**src/rtl/spi_param_loader_if.sv**
```systemverilog
// SPI pin and user-memory write bundle for spi_param_loader.
// IO_SPI_miso exists only when SPI_MISO_EN is defined.
interface spi_param_loader_if #(
    parameter int unsigned ADDR_W = 10,
    parameter int unsigned DATA_W = 18
);
    logic              IO_SPI_cs;
    logic              IO_SPI_sck;
    logic              IO_SPI_mosi;
`ifdef SPI_MISO_EN
    logic              IO_SPI_miso;
`endif
    logic              IO_User_Mem_w_en;
    logic [ADDR_W-1:0] IO_User_Mem_w_addr;
    logic [DATA_W-1:0] IO_User_Mem_w_value;

    modport slave (
        input  IO_SPI_cs,
        input  IO_SPI_sck,
        input  IO_SPI_mosi,
`ifdef SPI_MISO_EN
        output IO_SPI_miso,
`endif
        output IO_User_Mem_w_en,
        output IO_User_Mem_w_addr,
        output IO_User_Mem_w_value
    );

    modport master (
        output IO_SPI_cs,
        output IO_SPI_sck,
        output IO_SPI_mosi,
`ifdef SPI_MISO_EN
        input  IO_SPI_miso,
`endif
        input  IO_User_Mem_w_en,
        input  IO_User_Mem_w_addr,
        input  IO_User_Mem_w_value
    );
endinterface

```
**src/rtl/spi_param_loader.sv**
```systemverilog
// Oversampled SPI slave turning burst parameter writes into single-cycle user-memory writes.
// Optional MISO link-test echo enabled by defining SPI_MISO_EN.
module spi_param_loader #(
    parameter int unsigned ADDR_W    = 10,
    parameter int unsigned DATA_W    = 18,
    parameter int unsigned WORD_BITS = 24,
    parameter logic [7:0]  CMD_WRITE = 8'h01
) (
    input  logic              IO_main_clk,
    input  logic              IO_rst_n,
    spi_param_loader_if.slave bus,
    output logic              frame_err,
    output logic              busy
);
    localparam int unsigned CNT_W   = $clog2(WORD_BITS + 1);
    localparam int unsigned SHIFT_W = (DATA_W > 16) ? DATA_W : 16;
    localparam logic [CNT_W-1:0] CNT_CMD_LAST  = CNT_W'(7);
    localparam logic [CNT_W-1:0] CNT_ADDR_LAST = CNT_W'(15);
    localparam logic [CNT_W-1:0] CNT_DATA_LAST = CNT_W'(WORD_BITS - 1);

    typedef enum logic [2:0] {StIdle, StCmd, StAddr, StData, StDiscard} state_e;

    state_e              r_state;
    state_e              w_state_next;
    logic [1:0]          r_cs_sync, r_sck_sync, r_mosi_sync;
    logic                r_cs_prev, r_sck_prev;
    logic [1:0]          r_flush;
    logic                r_armed;
    logic [CNT_W-1:0]    r_cnt;
    logic [SHIFT_W-1:0]  r_shift;
    logic [ADDR_W-1:0]   r_addr;
    logic                r_w_en;
    logic [ADDR_W-1:0]   r_w_addr;
    logic [DATA_W-1:0]   r_w_value;
    logic                r_frame_err;

    logic               w_cs_s, w_sck_s, w_mosi_s;
    logic               w_cs_fall, w_cs_rise, w_sck_rise;
    logic [SHIFT_W-1:0] w_shift_next;
    logic               w_clr, w_take, w_cnt_clr, w_err_set, w_addr_ld, w_word_done;
    logic               w_unused_shift_msb;

    assign w_cs_s       = r_cs_sync[1];
    assign w_sck_s      = r_sck_sync[1];
    assign w_mosi_s     = r_mosi_sync[1];
    // The synchroniser resets to cs=1, so a CS already low at reset must not look like a fall.
    assign w_cs_fall    = r_armed & r_cs_prev & ~w_cs_s;
    assign w_cs_rise    = ~r_cs_prev & w_cs_s;
    assign w_sck_rise   = ~r_sck_prev & w_sck_s;
    assign w_shift_next = {r_shift[SHIFT_W-2:0], w_mosi_s};
    assign w_unused_shift_msb = r_shift[SHIFT_W-1];

    always_ff @(posedge IO_main_clk) begin
        if (!IO_rst_n) r_state <= StIdle;
        else           r_state <= w_state_next;
    end

    always_comb begin
        w_state_next = r_state;
        w_clr        = 1'b0;
        w_take       = 1'b0;
        w_cnt_clr    = 1'b0;
        w_err_set    = 1'b0;
        w_addr_ld    = 1'b0;
        w_word_done  = 1'b0;
        if (w_cs_fall) begin
            w_state_next = StCmd;
            w_clr        = 1'b1;
        end else if (w_cs_rise) begin
            w_state_next = StIdle;
            if ((r_state == StCmd || r_state == StAddr || r_state == StData) && r_cnt != '0) begin
                w_err_set = 1'b1;
            end
        end else if (w_sck_rise) begin
            case (r_state)
                StCmd: begin
                    w_take = 1'b1;
                    if (r_cnt == CNT_CMD_LAST) begin
                        w_cnt_clr = 1'b1;
                        if (w_shift_next[7:0] == CMD_WRITE) begin
                            w_state_next = StAddr;
                        end else begin
                            w_state_next = StDiscard;
                            w_err_set    = 1'b1;
                        end
                    end
                end
                StAddr: begin
                    w_take = 1'b1;
                    if (r_cnt == CNT_ADDR_LAST) begin
                        w_cnt_clr    = 1'b1;
                        w_addr_ld    = 1'b1;
                        w_state_next = StData;
                    end
                end
                StData: begin
                    w_take = 1'b1;
                    if (r_cnt == CNT_DATA_LAST) begin
                        w_cnt_clr   = 1'b1;
                        w_word_done = 1'b1;
                    end
                end
                default: ;
            endcase
        end
    end

    always_ff @(posedge IO_main_clk) begin
        if (!IO_rst_n) begin
            r_cs_sync   <= 2'b11;
            r_sck_sync  <= 2'b00;
            r_mosi_sync <= 2'b00;
            r_cs_prev   <= 1'b1;
            r_sck_prev  <= 1'b0;
            r_flush     <= 2'b00;
            r_armed     <= 1'b0;
            r_cnt       <= '0;
            r_shift     <= '0;
            r_addr      <= '0;
            r_w_en      <= 1'b0;
            r_w_addr    <= '0;
            r_w_value   <= '0;
            r_frame_err <= 1'b0;
        end else begin
            r_cs_sync   <= {r_cs_sync[0], bus.IO_SPI_cs};
            r_sck_sync  <= {r_sck_sync[0], bus.IO_SPI_sck};
            r_mosi_sync <= {r_mosi_sync[0], bus.IO_SPI_mosi};
            r_cs_prev   <= w_cs_s;
            r_sck_prev  <= w_sck_s;
            r_flush     <= {r_flush[0], 1'b1};
            r_armed     <= r_armed | (r_flush[1] & w_cs_s);
            r_w_en      <= w_word_done;
            if (w_clr) begin
                r_frame_err <= 1'b0;
                r_cnt       <= '0;
                r_shift     <= '0;
            end else begin
                if (w_err_set) r_frame_err <= 1'b1;
                if (w_take) begin
                    r_shift <= w_shift_next;
                    r_cnt   <= w_cnt_clr ? '0 : r_cnt + 1'b1;
                end
            end
            if (w_addr_ld) r_addr <= w_shift_next[ADDR_W-1:0];
            if (w_word_done) begin
                r_w_addr  <= r_addr;
                r_w_value <= w_shift_next[DATA_W-1:0];
                r_addr    <= r_addr + 1'b1;
            end
        end
    end

`ifdef SPI_MISO_EN
    logic [7:0] r_echo;
    logic [7:0] r_miso_sr;
    logic       r_miso_load;
    logic       w_sck_fall;

    assign w_sck_fall = r_sck_prev & ~w_sck_s;

    // A completed byte is presented on the fall after its last rise, then shifted per fall.
    always_ff @(posedge IO_main_clk) begin
        if (!IO_rst_n) begin
            r_echo      <= '0;
            r_miso_sr   <= '0;
            r_miso_load <= 1'b0;
        end else if (w_cs_s) begin
            r_miso_sr   <= '0;
            r_miso_load <= 1'b0;
        end else if (w_take && r_cnt[2:0] == 3'd7) begin
            r_echo      <= w_shift_next[7:0];
            r_miso_load <= 1'b1;
        end else if (w_sck_fall) begin
            r_miso_sr   <= r_miso_load ? r_echo : {r_miso_sr[6:0], 1'b0};
            r_miso_load <= 1'b0;
        end
    end

    assign bus.IO_SPI_miso = r_miso_sr[7];
`endif

    assign bus.IO_User_Mem_w_en    = r_w_en;
    assign bus.IO_User_Mem_w_addr  = r_w_addr;
    assign bus.IO_User_Mem_w_value = r_w_value;
    assign frame_err               = r_frame_err;
    assign busy                    = (r_state != StIdle);
endmodule

```
**src/flat_wrapper.sv**
```systemverilog
// flat-port wrapper written by rule: the top's interface ports become plain ports
module spi_param_loader_flat 
#(
    parameter int unsigned ADDR_W    = 10,
    parameter int unsigned DATA_W    = 18,
    parameter int unsigned WORD_BITS = 24,
    parameter logic [7:0]  CMD_WRITE = 8'h01
)
  (IO_main_clk, IO_rst_n, frame_err, busy, bus_IO_SPI_cs, bus_IO_SPI_sck, bus_IO_SPI_mosi, bus_IO_User_Mem_w_en, bus_IO_User_Mem_w_addr, bus_IO_User_Mem_w_value);
  spi_param_loader_if #(.ADDR_W(ADDR_W), .DATA_W(DATA_W)) bus_i ();
  input  logic IO_main_clk;
  input  logic IO_rst_n;
  output logic frame_err;
  output logic busy;
  input wire logic [$bits(bus_i.IO_SPI_cs)-1:0] bus_IO_SPI_cs;
  input wire logic [$bits(bus_i.IO_SPI_sck)-1:0] bus_IO_SPI_sck;
  input wire logic [$bits(bus_i.IO_SPI_mosi)-1:0] bus_IO_SPI_mosi;
  output wire logic [$bits(bus_i.IO_User_Mem_w_en)-1:0] bus_IO_User_Mem_w_en;
  output wire logic [$bits(bus_i.IO_User_Mem_w_addr)-1:0] bus_IO_User_Mem_w_addr;
  output wire logic [$bits(bus_i.IO_User_Mem_w_value)-1:0] bus_IO_User_Mem_w_value;
  assign bus_i.IO_SPI_cs = bus_IO_SPI_cs;
  assign bus_i.IO_SPI_sck = bus_IO_SPI_sck;
  assign bus_i.IO_SPI_mosi = bus_IO_SPI_mosi;
  assign bus_IO_User_Mem_w_en = bus_i.IO_User_Mem_w_en;
  assign bus_IO_User_Mem_w_addr = bus_i.IO_User_Mem_w_addr;
  assign bus_IO_User_Mem_w_value = bus_i.IO_User_Mem_w_value;
  spi_param_loader #(.ADDR_W(ADDR_W), .DATA_W(DATA_W), .WORD_BITS(WORD_BITS), .CMD_WRITE(CMD_WRITE)) u_core (.IO_main_clk(IO_main_clk), .IO_rst_n(IO_rst_n), .bus(bus_i), .frame_err(frame_err), .busy(busy));
endmodule
```
**config.mk**
```make
export PLATFORM = asap7
export DESIGN_NAME = spi_param_loader_flat
export DESIGN_NICKNAME = d
export VERILOG_FILES = /design/src/rtl/spi_param_loader_if.sv /design/src/rtl/spi_param_loader.sv /design/src/flat_wrapper.sv
export SDC_FILE = /design/constraint.sdc
export NUM_CORES = 1
export LEC_CHECK = 0
export ABC_AREA = 1
export BUFFER_PORTS_ARGS = -buffer_cell BUFx2_ASAP7_75t_R
export CORE_UTILIZATION = 45
export CORNER = TC
export DETAILED_ROUTE_END_ITERATION = 8
export PLACE_DENSITY = 0.66
export SLEW_MARGIN = 5
export SYNTH_ARGS = -nofsm -noshare
export SYNTH_HDL_FRONTEND = slang
export SYNTH_SLANG_ARGS = --single-unit
```
**constraint.sdc**
```tcl
# times in ps, capacitances in fF
create_clock -name IO_main_clk -period 310 [get_ports IO_main_clk]
set_input_delay 0 -clock IO_main_clk [delete_from_list [all_inputs] [get_ports IO_main_clk]]
set_output_delay 0 -clock IO_main_clk [all_outputs]
set_load 2 [all_outputs]
```
==> impl_summary.log, run 1 <==
[metrics] clock tree from TritonCTS: built
[metrics] average cell area after synthesis: 0.133 sq um
[metrics] grt ovf: 0
[metrics] netlist area before placement: 53.1 sq um
[metrics] class of the worst hold path: input pin to flop
[metrics] Post-Route Utilization: 53.0%
[metrics] Filler Cell Count: 627
[metrics] clock insertion delay at the later pin of the skew report: 64 ps
[metrics] # IOs: 36
[metrics] Synth Net Count: 406
[metrics] root cell of the clock tree: BUFx4_ASAP7_75t_R
[metrics] CP bufs+invs: 2
[metrics] via count of the first global-routing pass: 3246
[metrics] Final ANT Viol Nets: 0
[metrics] most used cell, CP: BUFx3_ASAP7_75t_R
[metrics] Post-Place Cells: 506
[metrics] synthesis warning total: 1
[metrics] number of hold violations in the final report: 0
[metrics] Core Box Area: 114 sq um
[metrics] standard cell with the maximum stage delay on the critical path: DFFHQNx1_ASAP7_75t_R
[metrics] floorplan row count: 39
[metrics] Placer Congestion: 0.527
[metrics] final cell count without fillers: 534
[metrics] Die W: 12.9 um
[metrics] delay-heaviest family, CP: simple AND/OR/NAND/NOR gates
[metrics] xor/xnor share of the synthesized area: 1.51%
[metrics] layout overhead on the synthesized area: 13.4%
[metrics] global-route wire length before repair: 1490 um
[metrics] final cell area excluding filler cells: 60.3 sq um
[metrics] post-CTS setup repair buffer count: 0
[metrics] max-capacitance violation count: 0
[metrics] biggest fanout along the worst timing path: 8
[metrics] Max clock buf depth: 2
[metrics] remaining routing DRC violations: 0
[metrics] DP Wirelength: 645 um
[metrics] f_max: 3410 MHz
[metrics] actual transition at the worst max-transition pin: 125 ps
[metrics] critical path start-end classification: flop to flop
[metrics] Period Utilization, post-route: 94.7%
[metrics] H-tree levels: 3
[metrics] Total GRT Usage: 7.07%
[metrics] Tmin final: 294 ps
[metrics] worst slew margin relative to its limit: 60.9%
[metrics] synthesized-area fraction occupied by and/or/nand/nor cells: 19.9%
[metrics] Die Outline Area: 166 sq um
[metrics] slack of the worst reg-to-reg path: 16 ps
[metrics] Cell Area, Placed: 57.2 sq um
[metrics] total vias in the final route: 3302
[metrics] share of synthesized area occupied by flip-flops and latches: 41.7%
[metrics] Worst Path Required: 367 ps
[metrics] critical path, cell by cell: NOR2x2 > NAND2x2 > NOR3x2 > BUFx3 > OAI21x1 > BUFx3 > NOR2x1 > NAND2x1 > AOI21x1
[metrics] ratio of cells with drive above 1 in the final layout: 28.7%
[metrics] flip-flop and latch count after synthesis: 76
[metrics] final setup fails: 0
[metrics] post-synthesis cell count: 401
[metrics] Data arrival, critical path: 350 ps
[metrics] VDD IR max: 0.00317 V
[metrics] largest family of logic cells by synthesized area: compound AO/OA/AOI/OAI gates
[metrics] critical path capture point type: flop
[metrics] number of CTS-inserted buffers: 9
[metrics] Worst setup SP type: flop
[metrics] peak per-stage delay on the critical path: 82 ps
[metrics] clock transition at the registers of the reported paths: 24 ps
[metrics] Slew Limit Fails: 0
[metrics] quantity of I/O buffers inserted on ports: 35
[metrics] area fraction in compound gates after synthesis: 27.8%
[metrics] outcome: complete, no violations
[metrics] unrepaired setup endpoints after global routing: no
[metrics] library cells used by synthesis: 28
[metrics] pin count of the biggest net entering global routing: 37
[metrics] leak pwr: 55.8 nW
[metrics] clock sink count: 76
[metrics] diodes inserted: 0
[metrics] setup TNS: 0 ps
[metrics] mean number of vias per cell: 6.18
[metrics] die boundary height: 12.9 um
[metrics] Detailed Routing Iterations Pass 1: 2
[metrics] Adder-Cell Fraction of Synth Area: 0%
[metrics] NumNets Final: 456
[metrics] DR iter-0 viols: 77
[metrics] power per cell area: 9040 mW/mm^2
[metrics] post-detailed-routing wire length: 888 um
[metrics] routed length per instance: 1.66 um
[metrics] initial standard-cell utilization of the core: 46.7%
[metrics] Setup Skew: 4.16 ps
## per-stage QoR
| step | setup WS [ps] | power (mW) | hold WS, ps |
|---|---|---|---|
| after detailed placement | 11.8 | 0.327 | 22.8 |
| final | 16.4 | 0.545 | 4.95 |
| after floorplan | 38.1 | 0.324 | -10.6 |
| after CTS | 12.9 | 0.548 | 1.52 |
| after global routing | 4.12 | 0.559 | 0.439 |
| after global placement | 17.1 | 0.327 | 22.7 |
## synthesized netlist by cell type (all sizes together)
master	instances	area, sq um
BUF	20	1.90
XNOR2	1	0.160
OR3	1	0.0875
OR2	3	0.262
OA21	21	2.14
AND4	3	0.306
AOI21	62	7.23
NOR3	7	1.25
DFFHQN	76	22.2
NAND3	7	1.25
XOR2	4	0.642
OAI21	9	1.05
AND3	7	0.729
NOR2	38	3.56
AOI211	3	0.525
AND2	6	0.525
AO21	44	3.85
NAND2	26	2.62
INV	63	2.89
## per-layer routing
layer	share of wire [%]	vias to the layer above	routed length, um	track usage [%]
M1	-	1392	-	-
M2	41	1765	366	16.2
M3	49	109	436	13.4
M4	5.9	36	52	2.10
M5	3.7	0	33	3.07
M6	0	0	0	0
M7	0	-	0	0
## layout make-up
class | count | area [sq um] | share of cell area, %
clock buffer | 15 | 2.07 | 3.43
inverter | 63 | 2.89 | 4.79
clock inverter | 1 | 0.0729 | 0.121
tap | 78 | 2.27 | 3.77
multi-input combinational | 242 | 26.2 | 43.5
timing repair buffer | 59 | 4.59 | 7.62
sequential | 76 | 22.2 | 36.8
## registers in the layout, summed over array words and instances (netlist names)
register and cells:
u_core.bus.IO_User_Mem_w_value 18, u_core.r_shift 17, u_core.bus.IO_User_Mem_w_addr 10, u_core.r_addr 10
u_core.r_cnt 5, u_core.r_state 3, u_core.r_cs_sync 2, u_core.r_flush 2
u_core.r_mosi_sync 2, u_core.r_sck_sync 2, u_core.bus.IO_User_Mem_w_en 1, u_core.frame_err 1
u_core.r_armed 1, u_core.r_cs_prev 1, u_core.r_sck_prev 1
## worst paths after layout
kind	startpoint	to	depth (start not counted)
worst min register to register	u_core.r_cs_sync[0]	u_core.r_cs_sync[1]	1
worst min-delay path	bus_IO_SPI_sck	u_core.r_sck_sync[0]	5
worst max register to register	u_core.r_cnt[0]	u_core.r_addr[6]	9
worst max-delay path	u_core.r_cnt[0]	u_core.r_addr[6]	9
## cells by family (layout without fill, tap and decap cells)
| family | after synthesis | in the layout |
|---|---|---|
| DFF | 76 | 76 |
| and+or+nand+nor | 98 | 98 |
| buffers and inverters | 83 | 138 |
| AOI/OAI and AO/OA | 139 | 139 |
| xor gates and xnor gates | 5 | 5 |
## power by group
group	switching, mW	total (mW)	internal, mW
logic	0.0135	0.0244	0.0109
clock network	0.101	0.228	0.127
registers	0.00225	0.292	0.290
total	0.117	0.545	0.428
## placed cells by master (no fill, tap or decap)
| master | n |
|---|---|
| AND3x1_ASAP7_75t_R | 6 |
| DFFHQNx2_ASAP7_75t_R | 1 |
| DFFHQNx1_ASAP7_75t_R | 75 |
| NOR2x2_ASAP7_75t_R | 4 |
| NOR3x2_ASAP7_75t_R | 1 |
| AOI211x1_ASAP7_75t_R | 3 |
| AND4x1_ASAP7_75t_R | 3 |
| OAI21x1_ASAP7_75t_R | 9 |
| NAND3x1_ASAP7_75t_R | 6 |
| AOI21x1_ASAP7_75t_R | 62 |
| XNOR2x2_ASAP7_75t_R | 1 |
| BUFx10_ASAP7_75t_R | 3 |
| INVx2_ASAP7_75t_R | 5 |
| NAND3x2_ASAP7_75t_R | 1 |
| BUFx2_ASAP7_75t_R | 48 |
| NOR3x1_ASAP7_75t_R | 6 |
| NAND2x1_ASAP7_75t_R | 20 |
| INVx3_ASAP7_75t_R | 3 |
| NAND2x2_ASAP7_75t_R | 6 |
| AND3x4_ASAP7_75t_R | 1 |
| NOR2x1_ASAP7_75t_R | 34 |
| OA21x2_ASAP7_75t_R | 21 |
| BUFx3_ASAP7_75t_R | 11 |
| INVx1_ASAP7_75t_R | 56 |
| AND2x2_ASAP7_75t_R | 6 |
| OR2x2_ASAP7_75t_R | 3 |
| BUFx4f_ASAP7_75t_R | 2 |
| AO21x1_ASAP7_75t_R | 44 |
| BUFx4_ASAP7_75t_R | 9 |
| BUFx24_ASAP7_75t_R | 1 |
| OR3x1_ASAP7_75t_R | 1 |
| XOR2x2_ASAP7_75t_R | 4 |
## worst reg2reg max path, delay by kind of cell, from the launching register on
family | cells | stage delay [ps]
buffers and inverters | 2 | 64
DFF | 1 | 82
and+or+nand+nor | 5 | 108
AOI/OAI and AO/OA | 2 | 33
## timing repair
item,CTS,global route
hold buffers,11,1
gates resized for setup,0,1
endpoints found under the hold margin,15,1
setup endpoints to repair,0,1
Note: power is estimated with default switching activity, not from simulation.
==> run 2: changes to the inputs <==
Settings changed: CORE_UTILIZATION 45 to 59, PLACE_DENSITY 0.66 to 0.82.
==> impl_summary.log, run 2 (synthesis results as in run 1) <==
[metrics] post-route setup slack: 16.4 ps (about the same)
[metrics] power per cell area: 7980 mW/mm^2 (was 9040 mW/mm^2)
[metrics] worst slew margin relative to its limit: 60.1% (was 60.9%)
[metrics] leading cell types in the layout, fill and taps excluded: DFFHQNx1_ASAP7_75t_R, AOI21x1_ASAP7_75t_R, BUFx2_ASAP7_75t_R, INVx1_ASAP7_75t_R, AO21x1_ASAP7_75t_R (was DFFHQNx1_ASAP7_75t_R, AOI21x1_ASAP7_75t_R, INVx1_ASAP7_75t_R, BUFx2_ASAP7_75t_R, AO21x1_ASAP7_75t_R)
[metrics] diodes inserted: 0 (unchanged)
[metrics] register area: 22.2 sq um (about the same)
[metrics] Worst setup SP type: flop (unchanged)
[metrics] clock insertion delay at the later pin of the skew report: 66 ps (was 64 ps)
[metrics] mean number of vias per cell: 6.38 (was 6.18)
[metrics] flip-flop count of the largest register, all copies and words added: 18 (unchanged)
[metrics] Final ANT Viol Nets: 0 (unchanged)
[metrics] Slew Limit Fails: 0 (unchanged)
[metrics] class of the worst hold path: input pin to flop (unchanged)
[metrics] post-detailed-routing wire length: 859 um (was 888 um)
[metrics] biggest fanout along the worst timing path: 36 (was 8)
[metrics] outcome: complete, no violations (unchanged)
[metrics] Period Utilization, post-route: 94.7% (about the same)
[metrics] layout overhead on the synthesized area: 11.6% (was 13.4%)
[metrics] actual transition at the worst max-transition pin: 128 ps (was 125 ps)
[metrics] Placer Congestion: 0.527 (about the same)
[metrics] M4 WL: 64 um (was 52 um)
[metrics] initial standard-cell utilization of the core: 61.3% (was 46.7%)
[metrics] Filler Cell Count: 444 (was 627)
[metrics] Setup Skew: 7.05 ps (was 4.16 ps)
[metrics] remaining routing DRC violations: 0 (unchanged)
[metrics] length of routed wiring on M2: 340 um (was 366 um)
[metrics] Detailed Routing Iterations Pass 1: 2 (unchanged)
[metrics] root cell of the clock tree: BUFx2_ASAP7_75t_R (was BUFx4_ASAP7_75t_R)
[metrics] NumNets Final: 457 (was 456)
[metrics] die boundary height: 11.5 um (was 12.9 um)
[metrics] global-route wire length before repair: 1420 um (was 1490 um)
[metrics] floorplan row count: 34 (was 39)
[metrics] total vias in the final route: 3342 (was 3302)
[metrics] Cell Area, Placed: 56.5 sq um (was 57.2 sq um)
[metrics] Core Box Area: 86.8 sq um (was 114 sq um)
[metrics] Post-Route Utilization: 68.4% (was 53.0%)
[metrics] Worst Path Required: 361 ps (was 367 ps)
[metrics] Die W: 11.5 um (was 12.9 um)
[metrics] pin count of the biggest net entering global routing: 37 (unchanged)
[metrics] VDD IR max: 0.00270 V (was 0.00317 V)
[metrics] Die Outline Area: 132 sq um (was 166 sq um)
[metrics] Tmin final: 294 ps (about the same)
[metrics] post-placement setup slack: 14.3 ps (was 11.8 ps)
[metrics] setup TNS: 0 ps (unchanged)
[metrics] clock sink count: 76 (unchanged)
[metrics] routed length per instance: 1.64 um (was 1.66 um)
[metrics] clock tree from TritonCTS: built (unchanged)
[metrics] grt ovf: 0 (unchanged)
[metrics] multi-input combinational cell area: 26.2 sq um (unchanged)
[metrics] final cell area excluding filler cells: 59.3 sq um (was 60.3 sq um)
[metrics] final setup fails: 0 (unchanged)
[metrics] number of hold violations in the final report: 0 (unchanged)
[metrics] quantity of I/O buffers inserted on ports: 35 (unchanged)
[metrics] Total GRT Usage: 8.15% (was 7.07%)
[metrics] critical path capture point type: flop (unchanged)
[metrics] leak pwr: 54.8 nW (was 55.8 nW)
[metrics] max-capacitance violation count: 0 (unchanged)
[metrics] number of CTS-inserted buffers: 9 (unchanged)
[metrics] DR iter-0 viols: 79 (was 77)
[metrics] # IOs: 36 (unchanged)
[metrics] via count of the first global-routing pass: 3237 (was 3246)
[metrics] unrepaired setup endpoints after global routing: no (unchanged)
[metrics] M3 wire len: 427 um (was 436 um)
[metrics] Max clock buf depth: 2 (unchanged)
[metrics] Data arrival, critical path: 345 ps (was 350 ps)
[metrics] clock transition at the registers of the reported paths: 38 ps (was 24 ps)
[metrics] Design Power: 473 uW (was 545 uW)
[metrics] critical path start-end classification: flop to flop (unchanged)
[metrics] DP Wirelength: 611 um (was 645 um)
[metrics] H-tree levels: 3 (unchanged)
[metrics] most common library cell in the layout ignoring fill and taps: DFFHQNx1_ASAP7_75t_R (unchanged)
[metrics] ratio of cells with drive above 1 in the final layout: 29.2% (was 28.7%)
[metrics] f_max: 3410 MHz (about the same)
==> run 2: layout make-up <==
cell class,count,area share (%)
clock buffer,10,1.45
clock inverter,5,0.737
inverter,63,4.87
multi-input combinational,242,44.2
sequential,76,37.4
tap,68,3.34
timing repair buffer,60,8.01
==> run 2: path summary, 6_finish.rpt <==
| path | startpoint | to | slack [ps] | cells after the start |
|---|---|---|---|---|
| worst min-delay path | IO_rst_n | u_core.r_addr[7] | 13 | 5 |
| worst max register to register | u_core.r_cs_sync[1] | u_core.bus.IO_User_Mem_w_value[9] | 16 | 9 |
| worst max-delay path | u_core.r_cs_sync[1] | u_core.bus.IO_User_Mem_w_value[9] | 16 | 9 |
| worst min register to register | u_core.r_mosi_sync[0] | u_core.r_mosi_sync[1] | 46 | 1 |
==> run 2: timing repair <==
| action | CTS | global route |
|---|---|---|
| hold buffers | 14 | 1 |
| endpoints found under the setup margin | 0 | 9 |
| hold endpoints to repair | 18 | 1 |
| resized for setup | 0 | 3 |
| setup buffers | 0 | 4 |
==> run 2: stage by stage <==
| stage | instances | hold WS (ps) |
|---|---|---|
| 2_1_floorplan | 401 | -10.6 |
| 6_report | 524 | 13.4 |
| 4_1_cts | 519 | 0.0207 |
| 3_3_place_gp | 490 | 22.8 |
| 3_5_place_dp | 490 | 23.0 |
| 5_1_grt | 524 | 9.69 |
==> run 2: metal layers <==
layer	GRT usage (%)	up-vias	part of all wire [%]
M3	16.4	131	50
M4	2.25	30	7.5
M7	0	-	0
M5	2.83	0	3.0
M6	0	0	0
M2	18.2	1788	40
M1	-	1393	-
==> run 2: power breakdown <==
part	internal [mW]	switching (mW)
clock	0.0510	0.106
sequential	0.289	0.00223
combinational	0.0112	0.0137
==> run 2: critical path, cell delays in order, from the launching register on <==
cell,delay (ps)
DFFHQNx2_ASAP7_75t_R,86
INVx3_ASAP7_75t_R,16
NAND2x2_ASAP7_75t_R,13
NAND2x2_ASAP7_75t_R,18
NOR2x2_ASAP7_75t_R,28
INVx3_ASAP7_75t_R,15
NOR2x2_ASAP7_75t_R,11
BUFx6f_ASAP7_75t_R,32
AO21x1_ASAP7_75t_R,36
AOI21x1_ASAP7_75t_R,13
==> run 3: changes to the inputs <==
Settings changed: REMOVE_ABC_BUFFERS set to 1.
==> impl_summary.log, run 3 (synthesis results as in run 1) <==
[metrics] # IOs: 36 (unchanged)
[metrics] class of the worst hold path: input pin to flop (unchanged)
[metrics] Slew Limit Fails: 0 (unchanged)
[metrics] internal power component: 407 uW (was 351 uW)
[metrics] clock network power share: 40.9% (was 33.2%)
[metrics] Max clock buf depth: 2 (unchanged)
[metrics] peak per-stage delay on the critical path: 78 ps (was 86 ps)
[metrics] Data arrival, critical path: 347 ps (was 345 ps)
[metrics] actual transition at the worst max-transition pin: 121 ps (was 128 ps)
[metrics] number of CTS-inserted buffers: 9 (unchanged)
[metrics] critical path start-end classification: flop to flop (unchanged)
[metrics] clock sink count: 76 (unchanged)
[metrics] root cell of the clock tree: BUFx2_ASAP7_75t_R (unchanged)
[metrics] Period Utilization, post-route: 95.8% (was 94.7%)
[metrics] count of cells resized by post-cts repair: 0 (unchanged)
[metrics] total vias in the final route: 3419 (was 3342)
[metrics] standard cell with the maximum stage delay on the critical path: DFFHQNx1_ASAP7_75t_R (was DFFHQNx2_ASAP7_75t_R)
[metrics] VDD IR max: 0.00349 V (was 0.00270 V)
[metrics] initial standard-cell utilization of the core: 61.3% (unchanged)
[metrics] Post-CTS Hold Fix Bufs: 14 (unchanged)
[metrics] via count of the first global-routing pass: 3311 (was 3237)
[metrics] power spent charging and discharging nets: 128 uW (was 122 uW)
[metrics] H-tree levels: 3 (unchanged)
[metrics] grt ovf: 0 (unchanged)
[metrics] worst slew margin relative to its limit: 62.2% (was 60.1%)
[metrics] Sw Share: 24.0% (was 25.8%)
[metrics] Worst setup SP type: flop (unchanged)
[metrics] f_max: 3370 MHz (was 3410 MHz)
[metrics] clock tree from TritonCTS: built (unchanged)
[metrics] Cell Area, Placed: 57.0 sq um (was 56.5 sq um)
[metrics] leak pwr: 55.9 nW (was 54.8 nW)
[metrics] floorplan row count: 34 (unchanged)
[metrics] post-route setup slack: 12.9 ps (was 16.4 ps)
[metrics] post-CTS setup repair buffer count: 0 (unchanged)
[metrics] most used cell, CP: NOR2x2_ASAP7_75t_R
[metrics] leading cell types in the layout, fill and taps excluded: DFFHQNx1_ASAP7_75t_R, AOI21x1_ASAP7_75t_R, BUFx2_ASAP7_75t_R, INVx1_ASAP7_75t_R, AO21x1_ASAP7_75t_R (unchanged)
[metrics] post-placement setup slack: 17.6 ps (was 14.3 ps)
[metrics] global-route wire length before repair: 1470 um (was 1420 um)
[metrics] worst hold slack across all endpoints: 7.42 ps (was 13.4 ps)
[metrics] biggest fanout along the worst timing path: 8 (was 36)
[metrics] Placer Congestion: 0.540 (was 0.527)
[metrics] remaining routing DRC violations: 0 (unchanged)
[metrics] most common library cell in the layout ignoring fill and taps: DFFHQNx1_ASAP7_75t_R (unchanged)
[metrics] diodes inserted: 0 (unchanged)
[metrics] mean number of vias per cell: 6.50 (was 6.38)
[metrics] Total GRT Usage: 8.30% (was 8.15%)
[metrics] Worst Path Required: 360 ps (was 361 ps)
[metrics] quantity of I/O buffers inserted on ports: 35 (unchanged)
[metrics] ratio of cells with drive above 1 in the final layout: 28.8% (was 29.2%)
[metrics] layout overhead on the synthesized area: 13.5% (was 11.6%)
[metrics] critical path, cell by cell: NOR2x2 > NAND2x2 > INVx2 > NOR2x2 > OAI21x1 > BUFx6f > NOR2x1 > NAND2x1 > AOI21x1 (was INVx3 > NAND2x2 > NAND2x2 > NOR2x2 > INVx3 > NOR2x2 > BUFx6f > AO21x1 > AOI21x1)
[metrics] routed length per instance: 1.65 um (was 1.64 um)
[metrics] outcome: complete, no violations (unchanged)
[metrics] clock transition at the registers of the reported paths: 39 ps (was 38 ps)
[metrics] sequential fraction of design power: 54.4% (was 61.5%)
[metrics] NumNets Final: 458 (was 457)
[metrics] Die W: 11.5 um (unchanged)
[metrics] combinational share of power: 4.7% (was 5.3%)
[metrics] post-detailed-routing wire length: 866 um (was 859 um)
[metrics] Die Outline Area: 132 sq um (unchanged)
[metrics] clock insertion delay at the later pin of the skew report: 66 ps (about the same)
[metrics] setup TNS: 0 ps (unchanged)
[metrics] max-capacitance violation count: 0 (unchanged)
[metrics] critical path capture point type: flop (unchanged)
[metrics] number of hold violations in the final report: 0 (unchanged)
[metrics] Final ANT Viol Nets: 0 (unchanged)
[metrics] Core Box Area: 86.8 sq um (unchanged)
[metrics] final setup fails: 0 (unchanged)
[metrics] Setup Skew: 7.50 ps (was 7.05 ps)
[metrics] die boundary height: 11.5 um (unchanged)
[metrics] unrepaired setup endpoints after global routing: no (unchanged)
[metrics] Tmin final: 297 ps (was 294 ps)
[metrics] DR iter-0 viols: 34 (was 79)
[metrics] flip-flop count of the largest register, all copies and words added: 18 (unchanged)
[metrics] final cell area excluding filler cells: 60.3 sq um (was 59.3 sq um)
[metrics] Detailed Routing Iterations Pass 1: 2 (unchanged)
[metrics] DP Wirelength: 634 um (was 611 um)
[metrics] power per cell area: 8880 mW/mm^2 (was 7980 mW/mm^2)
[metrics] pin count of the biggest net entering global routing: 22 (was 37)
## run 3: changes by cell type in the layout (fill, tap and decap cells not counted), moves of 2 or more
cell,previous run,this run
DFFHQNx1_ASAP7_75t_R,73,76
BUFx24_ASAP7_75t_R,0,2
INVx3_ASAP7_75t_R,5,3
DFFHQNx2_ASAP7_75t_R,3,0
## run 3: worst paths after layout
check | slack (ps) | cells past startpoint | end | from
worst min register to register | 43 | 1 | u_core.r_cs_sync[1] | u_core.r_cs_sync[0]
worst min-delay path | 7 | 5 | u_core.r_cs_sync[1] | IO_rst_n
worst max-delay path | 13 | 9 | u_core.r_addr[6] | u_core.r_cs_prev
worst max register to register | 13 | 9 | u_core.r_addr[6] | u_core.r_cs_prev
## run 3: area by class of cell
| type | count | area [sq um] |
|---|---|---|
| clock buffers | 12 | 1.65 |
| clock inverters | 4 | 0.598 |
| fillers | 445 | 26.4 |
| inverters | 63 | 2.89 |
| multi-input cells | 242 | 26.2 |
| flip-flops and latches | 76 | 22.2 |
| well taps | 68 | 1.98 |
| repair buffers | 61 | 4.84 |
## run 3: critical path: cells and delay by family (launching register included)
family                 cells  cell delay [ps]
buffers and inverters      2               53
DFF                        1               78
and+or+nand+nor            5               99
AOI/OAI and AO/OA          2               49
## run 3: metrics by stage
| stage | total power [mW] | util (%) | cells |
|---|---|---|---|
| floorplan | 0.322 | - | 381 |
| global placement | 0.327 | 65.7 | 495 |
| detailed placement | 0.327 | 65.7 | 495 |
| CTS | 0.536 | 69.4 | 525 |
| global route | 0.547 | 69.5 | 526 |
| finish | 0.536 | 69.5 | 526 |
## run 3: layer usage
layer | wire, um | GRT usage [%] | up-vias
M4 | 53 | 2.22 | 30
M2 | 345 | 18.7 | 1854
M3 | 448 | 17.3 | 140
M1 | - | - | 1395
M5 | 18 | 2.05 | 0
M6 | 0 | 0 | 0
M7 | 0 | 0 | -
## run 3: power by group through the flow
| stage | combinational, mW | clock [mW] | sequential [mW] |
|---|---|---|---|
| finish | 0.0253 | 0.219 | 0.291 |
| global route | 0.0266 | 0.229 | 0.291 |
| CTS | 0.0251 | 0.220 | 0.291 |
| detailed placement | 0.0222 | 0 | 0.305 |
| global placement | 0.0219 | 0 | 0.305 |
| floorplan | 0.0178 | 0 | 0.305 |
